### src/rtl/ms_pipe_array_if.sv
// Fetch-to-sum stage bundle: operand/psum beat in, product/psum beat out, rdy/ack both sides.
// Latency: none, wiring only.
// Backpressure: carried on o_in_ack (upstream) and i_out_ack (downstream).
interface ms_pipe_array_if #(
    parameter int ROWS    = 4,
    parameter int DWD     = 8,
    parameter int PSUMDWD = 32,
    parameter int ASUMDWD = 2*DWD,
    parameter int PIPEW   = 8,
    parameter int DEPTH   = 2
);
    localparam int CW = $clog2(DEPTH+1);

    logic                    i_in_rdy;
    logic                    o_in_ack;
    logic [ROWS*DWD-1:0]     i_ipix;
    logic [ROWS*DWD-1:0]     i_wpix;
    logic [ROWS*PSUMDWD-1:0] i_psum;
    logic                    i_signed;
    logic                    i_psum_slice;
    logic [1:0]              i_psum_sel;
    logic [ROWS-1:0]         i_row_en;
    logic [PIPEW-1:0]        i_pipe;
    logic                    i_flush;
    logic                    o_out_rdy;
    logic                    i_out_ack;
    logic [ROWS*ASUMDWD-1:0] o_sum;
    logic [ROWS*PSUMDWD-1:0] o_psum;
    logic [PIPEW-1:0]        o_pipe;
    logic [CW-1:0]           o_count;

    modport master (
        output i_in_rdy, i_ipix, i_wpix, i_psum, i_signed, i_psum_slice, i_psum_sel,
               i_row_en, i_pipe, i_flush, i_out_ack,
        input  o_in_ack, o_out_rdy, o_sum, o_psum, o_pipe, o_count
    );

    modport slave (
        input  i_in_rdy, i_ipix, i_wpix, i_psum, i_signed, i_psum_slice, i_psum_sel,
               i_row_en, i_pipe, i_flush, i_out_ack,
        output o_in_ack, o_out_rdy, o_sum, o_psum, o_pipe, o_count
    );
endinterface

### src/rtl/ms_pipe_array.sv
// PE multiply stage: per-row signed/unsigned multiply plus psum slicing, DEPTH-deep elastic pipe.
// Latency: DEPTH cycles from input accept to o_out_rdy; one beat per cycle under continuous ack.
// Backpressure: a stalled output holds its data; stalls ripple back until o_in_ack drops when full.
module ms_pipe_array #(
    parameter int ROWS    = 4,
    parameter int DWD     = 8,
    parameter int PSUMDWD = 32,
    parameter int ASUMDWD = 2*DWD,
    parameter int PIPEW   = 8,
    parameter int DEPTH   = 2
) (
    input  logic          i_clk,
    input  logic          i_rst,
    ms_pipe_array_if.slave bus
);
    localparam int CW = $clog2(DEPTH+1);
    localparam int SW = ROWS*ASUMDWD;
    localparam int PW = ROWS*PSUMDWD;

    logic [DEPTH-1:0] v_q, v_d, load;
    logic [SW-1:0]    sum_q  [DEPTH];
    logic [SW-1:0]    sum_d  [DEPTH];
    logic [PW-1:0]    psum_q [DEPTH];
    logic [PW-1:0]    psum_d [DEPTH];
    logic [PIPEW-1:0] pipe_q [DEPTH];
    logic [PIPEW-1:0] pipe_d [DEPTH];
    logic [CW-1:0]    count_q, count_d;
    logic [SW-1:0]    s0_sum;
    logic [PW-1:0]    s0_psum;
    logic             in_xfer, out_xfer;

    for (genvar r = 0; r < ROWS; r++) begin : g_row
        logic [DWD-1:0]     a, b;
        logic [2*DWD-1:0]   prod_s, prod_u;
        logic [ASUMDWD-1:0] ext_s, ext_u;
        logic [PSUMDWD-1:0] psum_in, psum_sh;
        int                 shamt;

        assign a       = bus.i_ipix[r*DWD +: DWD];
        assign b       = bus.i_wpix[r*DWD +: DWD];
        assign prod_s  = $signed({{DWD{a[DWD-1]}}, a}) * $signed({{DWD{b[DWD-1]}}, b});
        assign prod_u  = {{DWD{1'b0}}, a} * {{DWD{1'b0}}, b};
        assign ext_s   = ASUMDWD'($signed(prod_s));
        assign ext_u   = ASUMDWD'(prod_u);
        assign psum_in = bus.i_psum[r*PSUMDWD +: PSUMDWD];
        assign shamt   = int'(bus.i_psum_sel) * DWD;
        // Shifting by the full width or more must give zero, not a wrapped amount.
        assign psum_sh = (shamt >= PSUMDWD) ? '0 : (psum_in >> shamt);

        assign s0_sum[r*ASUMDWD +: ASUMDWD]  = !bus.i_row_en[r] ? '0 :
                                               (bus.i_signed ? ext_s : ext_u);
        assign s0_psum[r*PSUMDWD +: PSUMDWD] = !bus.i_row_en[r] ? '0 :
                                               (bus.i_psum_slice ? psum_sh : psum_in);
    end

    // Stage k may load when it or any stage after it has a hole, or the output is taken.
    always_comb begin
        for (int k = 0; k < DEPTH; k++) begin
            load[k] = bus.i_out_ack;
            for (int j = k; j < DEPTH; j++) begin
                if (!v_q[j]) load[k] = 1'b1;
            end
        end
    end

    assign bus.o_in_ack  = load[0] && !bus.i_flush;
    assign in_xfer       = bus.i_in_rdy && load[0] && !bus.i_flush;
    assign out_xfer      = v_q[DEPTH-1] && bus.i_out_ack;

    always_comb begin
        v_d = v_q;
        for (int k = 0; k < DEPTH; k++) begin
            sum_d[k]  = sum_q[k];
            psum_d[k] = psum_q[k];
            pipe_d[k] = pipe_q[k];
        end
        if (load[0]) begin
            v_d[0]    = in_xfer;
            sum_d[0]  = s0_sum;
            psum_d[0] = s0_psum;
            pipe_d[0] = bus.i_pipe;
        end
        for (int k = 1; k < DEPTH; k++) begin
            if (load[k]) begin
                v_d[k]    = v_q[k-1];
                sum_d[k]  = sum_q[k-1];
                psum_d[k] = psum_q[k-1];
                pipe_d[k] = pipe_q[k-1];
            end
        end
        count_d = count_q + CW'(in_xfer) - CW'(out_xfer);
        if (bus.i_flush) begin
            v_d     = '0;
            count_d = '0;
        end
    end

    always_ff @(posedge i_clk or negedge i_rst) begin
        if (!i_rst) begin
            v_q     <= '0;
            count_q <= '0;
            for (int k = 0; k < DEPTH; k++) begin
                sum_q[k]  <= '0;
                psum_q[k] <= '0;
                pipe_q[k] <= '0;
            end
        end else begin
            v_q     <= v_d;
            count_q <= count_d;
            for (int k = 0; k < DEPTH; k++) begin
                sum_q[k]  <= sum_d[k];
                psum_q[k] <= psum_d[k];
                pipe_q[k] <= pipe_d[k];
            end
        end
    end

    assign bus.o_out_rdy = v_q[DEPTH-1];
    assign bus.o_sum     = sum_q[DEPTH-1];
    assign bus.o_psum    = psum_q[DEPTH-1];
    assign bus.o_pipe    = pipe_q[DEPTH-1];
    assign bus.o_count   = count_q;
endmodule
### src/flat_wrapper.sv
// flat-port wrapper written by rule: the top's interface ports become plain ports
module ms_pipe_array_flat 
#(
    parameter int ROWS    = 4,
    parameter int DWD     = 8,
    parameter int PSUMDWD = 32,
    parameter int ASUMDWD = 2*DWD,
    parameter int PIPEW   = 8,
    parameter int DEPTH   = 2
)
  (i_clk, i_rst, bus_i_in_rdy, bus_i_ipix, bus_i_wpix, bus_i_psum, bus_i_signed, bus_i_psum_slice, bus_i_psum_sel, bus_i_row_en, bus_i_pipe, bus_i_flush, bus_i_out_ack, bus_o_in_ack, bus_o_out_rdy, bus_o_sum, bus_o_psum, bus_o_pipe, bus_o_count);
  ms_pipe_array_if #(.ROWS(ROWS), .DWD(DWD), .PSUMDWD(PSUMDWD), .ASUMDWD(ASUMDWD), .PIPEW(PIPEW), .DEPTH(DEPTH)) bus_i ();
  input  logic i_clk;
  input  logic i_rst;
  input wire logic [$bits(bus_i.i_in_rdy)-1:0] bus_i_in_rdy;
  input wire logic [$bits(bus_i.i_ipix)-1:0] bus_i_ipix;
  input wire logic [$bits(bus_i.i_wpix)-1:0] bus_i_wpix;
  input wire logic [$bits(bus_i.i_psum)-1:0] bus_i_psum;
  input wire logic [$bits(bus_i.i_signed)-1:0] bus_i_signed;
  input wire logic [$bits(bus_i.i_psum_slice)-1:0] bus_i_psum_slice;
  input wire logic [$bits(bus_i.i_psum_sel)-1:0] bus_i_psum_sel;
  input wire logic [$bits(bus_i.i_row_en)-1:0] bus_i_row_en;
  input wire logic [$bits(bus_i.i_pipe)-1:0] bus_i_pipe;
  input wire logic [$bits(bus_i.i_flush)-1:0] bus_i_flush;
  input wire logic [$bits(bus_i.i_out_ack)-1:0] bus_i_out_ack;
  output wire logic [$bits(bus_i.o_in_ack)-1:0] bus_o_in_ack;
  output wire logic [$bits(bus_i.o_out_rdy)-1:0] bus_o_out_rdy;
  output wire logic [$bits(bus_i.o_sum)-1:0] bus_o_sum;
  output wire logic [$bits(bus_i.o_psum)-1:0] bus_o_psum;
  output wire logic [$bits(bus_i.o_pipe)-1:0] bus_o_pipe;
  output wire logic [$bits(bus_i.o_count)-1:0] bus_o_count;
  assign bus_i.i_in_rdy = bus_i_in_rdy;
  assign bus_i.i_ipix = bus_i_ipix;
  assign bus_i.i_wpix = bus_i_wpix;
  assign bus_i.i_psum = bus_i_psum;
  assign bus_i.i_signed = bus_i_signed;
  assign bus_i.i_psum_slice = bus_i_psum_slice;
  assign bus_i.i_psum_sel = bus_i_psum_sel;
  assign bus_i.i_row_en = bus_i_row_en;
  assign bus_i.i_pipe = bus_i_pipe;
  assign bus_i.i_flush = bus_i_flush;
  assign bus_i.i_out_ack = bus_i_out_ack;
  assign bus_o_in_ack = bus_i.o_in_ack;
  assign bus_o_out_rdy = bus_i.o_out_rdy;
  assign bus_o_sum = bus_i.o_sum;
  assign bus_o_psum = bus_i.o_psum;
  assign bus_o_pipe = bus_i.o_pipe;
  assign bus_o_count = bus_i.o_count;
  ms_pipe_array #(.ROWS(ROWS), .DWD(DWD), .PSUMDWD(PSUMDWD), .ASUMDWD(ASUMDWD), .PIPEW(PIPEW), .DEPTH(DEPTH)) u_core (.i_clk(i_clk), .i_rst(i_rst), .bus(bus_i));
endmodule
### config.mk
export PLATFORM = ihp-sg13g2
export DESIGN_NAME = ms_pipe_array_flat
export DESIGN_NICKNAME = d
export VERILOG_FILES = /design/src/rtl/ms_pipe_array_if.sv /design/src/rtl/ms_pipe_array.sv /design/src/flat_wrapper.sv
export SDC_FILE = /design/constraint.sdc
export NUM_CORES = 2
export LEC_CHECK = 0
export ABC_AREA = 1
export CAP_MARGIN = 15
export CORE_ASPECT_RATIO = 0.8
export CORE_MARGIN = 22
export CORE_UTILIZATION = 59
export DETAILED_ROUTE_END_ITERATION = 10
export DONT_BUFFER_PORTS = 1
export PLACE_DENSITY = 0.79
export SKIP_CTS_REPAIR_TIMING = 1
export SKIP_LAST_GASP = 1
export SYNTH_ARGS = -nofsm -noshare
export SYNTH_HDL_FRONTEND = slang
export SYNTH_SLANG_ARGS = --single-unit
### constraint.sdc
create_clock -name i_clk -period 2.08 [get_ports i_clk]
set_input_delay 0.104 -clock i_clk [delete_from_list [all_inputs] [get_ports i_clk]]
set_output_delay 0.104 -clock i_clk [all_outputs]
set_load 0.02 [all_outputs]
==> flow_metrics.py <==
metrics = {
    "timing": {
        "layout_setup_ws_ns": -0.177,
        "slew_headroom_pct": 81.1,
        "grt_setup_unrepaired": "true",
        "finClkSkew_ns": 0.00816,
        "tightest_slew_ns": 0.473,
        "setup_viol": 18,
        "fin_crit_ns": 2.26,
        "final-max-slew-violation-count": 0,
        "hold_viol": 77,
        "max_freq_mhz": 443,
        "drv_fanout": 0,
        "fin_hold_ws_ns": -0.0363,
        "finalCritPeriodShare_pct": 109,
    },
    "power_and_ir_drop": {
        "p_leak_nw": 2670,
        "p_per_area_nw_per_um2": 427,
        "irDropWorstVdd_mv": 15.4,
        "finalPower_mw": 31.5,
    },
    "grt": {
        "grt_pass1_wl_mm": 225,
        "grt_usage_pct": 13.2,
        "antenna_found_initial": 1,
        "grt_max_degree": 405,
        "grt_overflow": 0,
        "grt_pass1_vias": 33800,
    },
    "yosys": {
        "postSynthCellCount": 5142,
        "syn_nets": 5355,
        "synthDistinctLibCells": 36,
        "synthTopCellsByCount": "nand2_1, inv_1, o21ai_1, xnor2_1, dfrbpq_1",
        "ys_top_cells_by_area": "dfrbpq_1, nand2_1, xnor2_1",
        "synth_top_area_share_pct": 30.6,
        "synth-main-ff-cell": "dfrbpq_1",
        "yosys_warnings": 1,
        "postSynthAreaPerCell_um2": 12.6,
        "synth.largest_area_cell": "dfrbpq_1",
        "synth_area_um2": 64700,
        "ys_ff_latch": 404,
        "ys_seq_area_share_pct": 30.6,
        "synthMostInstantiatedCell": "nand2_1",
    },
    "die": {
        "core_region_area_um2": 109000,
        "taps": 0,
        "initial_core_util_pct": 59.3,
        "die_area_um2": 141000,
        "die_height_um": 340,
        "rows": 78,
        "pin_count": 417,
        "die_w_um": 414,
    },
    "layout": {
        "design_area_um2": 73900,
        "layout.nets": 6359,
        "layout-drive-gt1-share_pct": 9.15,
        "area_delta_synth_final_pct": 14.2,
        "fillCellCount": 5406,
    },
    "hold_path": {
        "holdCritPathClass": "primary input to asynchronous set/reset pin",
    },
    "cts": {
        "cts_max_level": 3,
        "clockBufferDepth": 3,
        "cts_sinks": 404,
        "cts_made_buffers": 60,
        "root_buffer": "buf_16",
        "clock_latency_ns": 0.29,
        "clk_pin_slew_ns": 0.03,
        "cts_tree": "done",
    },
    "setup_path": {
        "worst_setup_path_start_kind": "primary input",
        "crit_required_ns": 2.25,
        "r2r_end": "u_core.bus.o_psum[28]",
        "r2r-start": "u_core.v_q[1]",
        "arrival_ns": 2.43,
        "cp-end-kind": "flip-flop",
        "reg2reg_setup_slack_ns": 0.22,
        "crit_fanout": 16,
        "critical_path_class": "primary input to flip-flop",
        "ff2ff_path_depth": 9,
    },
    "placement": {
        "placed_area_um2": 68800,
        "dpl.hpwl_mm": 122,
        "place.port_buffers": 0,
        "routabilityCongestion": 0.541,
    },
    "routing": {
        "ant_nets": 0,
        "wl_per_cell_um": 25.5,
        "vias": 36600,
        "drc": 0,
        "drt_iter0_drc": 2476,
        "route.metal4.wl_mm": 12.9,
        "wl_metal3_mm": 65.4,
        "viasPerCell": 5.94,
        "drtPass1Iterations": 5,
        "wl_mm": 157,
        "routedLengthmetal2_mm": 78.4,
    },
    "run_status": {
        "violations": "negative hold slack, negative setup slack",
        "status": "finished, violations left",
    },
    "run": {
        "drv_cap": 0,
    },
}
metal layers:
| metal | global-route usage, % | vias up | part of all wire [%] |
|---|---|---|---|
| Metal1 | - | 18400 | - |
| Metal2 | 31.7 | 16500 | 50 |
| Metal3 | 20.6 | 1564 | 42 |
| Metal4 | 1.54 | 36 | 8.2 |
| Metal5 | 0.00722 | - | 0.14 |
power by group:
group / internal [mW] / total [mW] / switching [mW]
Sequential: 11.9 / 12.8 / 0.890
Combinational: 5.50 / 11.8 / 6.26
Clock: 4.54 / 6.97 / 2.42
worst max-delay path, cell delays in order:
cell	delay [ns]
inv_2	0.03
buf_1	0.11
nor2_1	0.12
xnor2_1	0.13
xnor2_1	0.19
xnor2_1	0.14
buf_2	0.12
xnor2_1	0.14
xor2_1	0.19
buf_1	0.10
inv_1	0.03
o21ai_1	0.11
nand2b_1	0.11
nand2_1	0.08
xnor2_1	0.14
xor2_1	0.19
inv_1	0.07
nand3_1	0.06
nand2_1	0.07
nand2_1	0.05
nand3_1	0.10
nand2_2	0.04
through the flow:
step / setup TNS (ns) / hold slack (ns) / util, % / cells / worst slack (ns)
detailed placement: -8.12 / 0.170 / 63.0 / 5941 / -0.439
floorplan: -1.90 / 0.201 / - / 5142 / -0.169
CTS: -0.943 / -0.140 / 65.7 / 6007 / -0.135
finish: -1.71 / -0.0363 / 67.7 / 6155 / -0.177
global route: -6.15 / -0.00851 / 67.7 / 6155 / -0.375
global placement: -5.62 / 0.167 / 63.0 / 5941 / -0.368
cell type report:
cell class                 instances  area [um2]  area share [%]
sequential                       404       19800            26.8
timing repair buffer            1388       10900            14.8
antenna                            5        27.2          0.0368
clock inverter                     1        10.9          0.0147
inverter                         583        3320            4.50
multi-input combinational       3709       36800            49.8
clock buffer                      65        2950            3.99
registers in the layout, indices dropped and copies added, names as in the netlist:
name                flops
u_core.pipe_q           8
u_core.v_q              2
u_core.sum_q           64
u_core.bus.o_sum       64
u_core.bus.o_psum     128
u_core.psum_q         128
u_core.bus.o_count      2
u_core.bus.o_pipe       8
cells in the final DEF (no fill, tap or decap), types with 46 or more instances in the layout:
master / synthesis / layout
buf_1: 336 / 1253
nor2b_1: 102 / 101
o21ai_1: 497 / 497
inv_1: 538 / 532
buf_2: 14 / 51
a22oi_1: 103 / 103
xor2_1: 134 / 134
dlygate4sd3_1: 0 / 76
nand2b_1: 116 / 115
a21oi_1: 246 / 220
buf_16: 20 / 65
xnor2_1: 409 / 409
mux2_1: 110 / 110
dfrbpq_1: 404 / 404
nand2_1: 974 / 929
and2_1: 46 / 46
nor2_1: 273 / 269
nand3_1: 286 / 286
nand2_2: 241 / 286
how the worst max path moves through the flow:
stage | from | endpoint | cells past startpoint
6_report | bus_i_wpix[7] | u_core.sum_q[78] | 22
5_1_grt | bus_i_wpix[3] | u_core.sum_q[78] | 29
4_1_cts | bus_i_ipix[1] | u_core.sum_q[78] | 28
3_5_place_dp | bus_i_wpix[6] | u_core.sum_q[78] | 28
3_3_place_gp | bus_i_ipix[1] | u_core.sum_q[78] | 28
2_1_floorplan | bus_i_ipix[25] | u_core.sum_q[127] | 29
cell families (layout without fill, tap and decap cells):
family | count (synthesis) | in the layout | share of synthesized area [%]
AOI/OAI and AO/OA | 906 | 906 | 13.4
xor gates and xnor gates | 543 | 543 | 12.2
buffers and inverters | 1029 | 2037 | 13.0
DFF | 404 | 404 | 30.6
muxes | 110 | 110 | 3.09
other | 0 | 5 | 0
and+or+nand+nor | 2150 | 2150 | 27.7
Power figures use the tool's default switching activity.
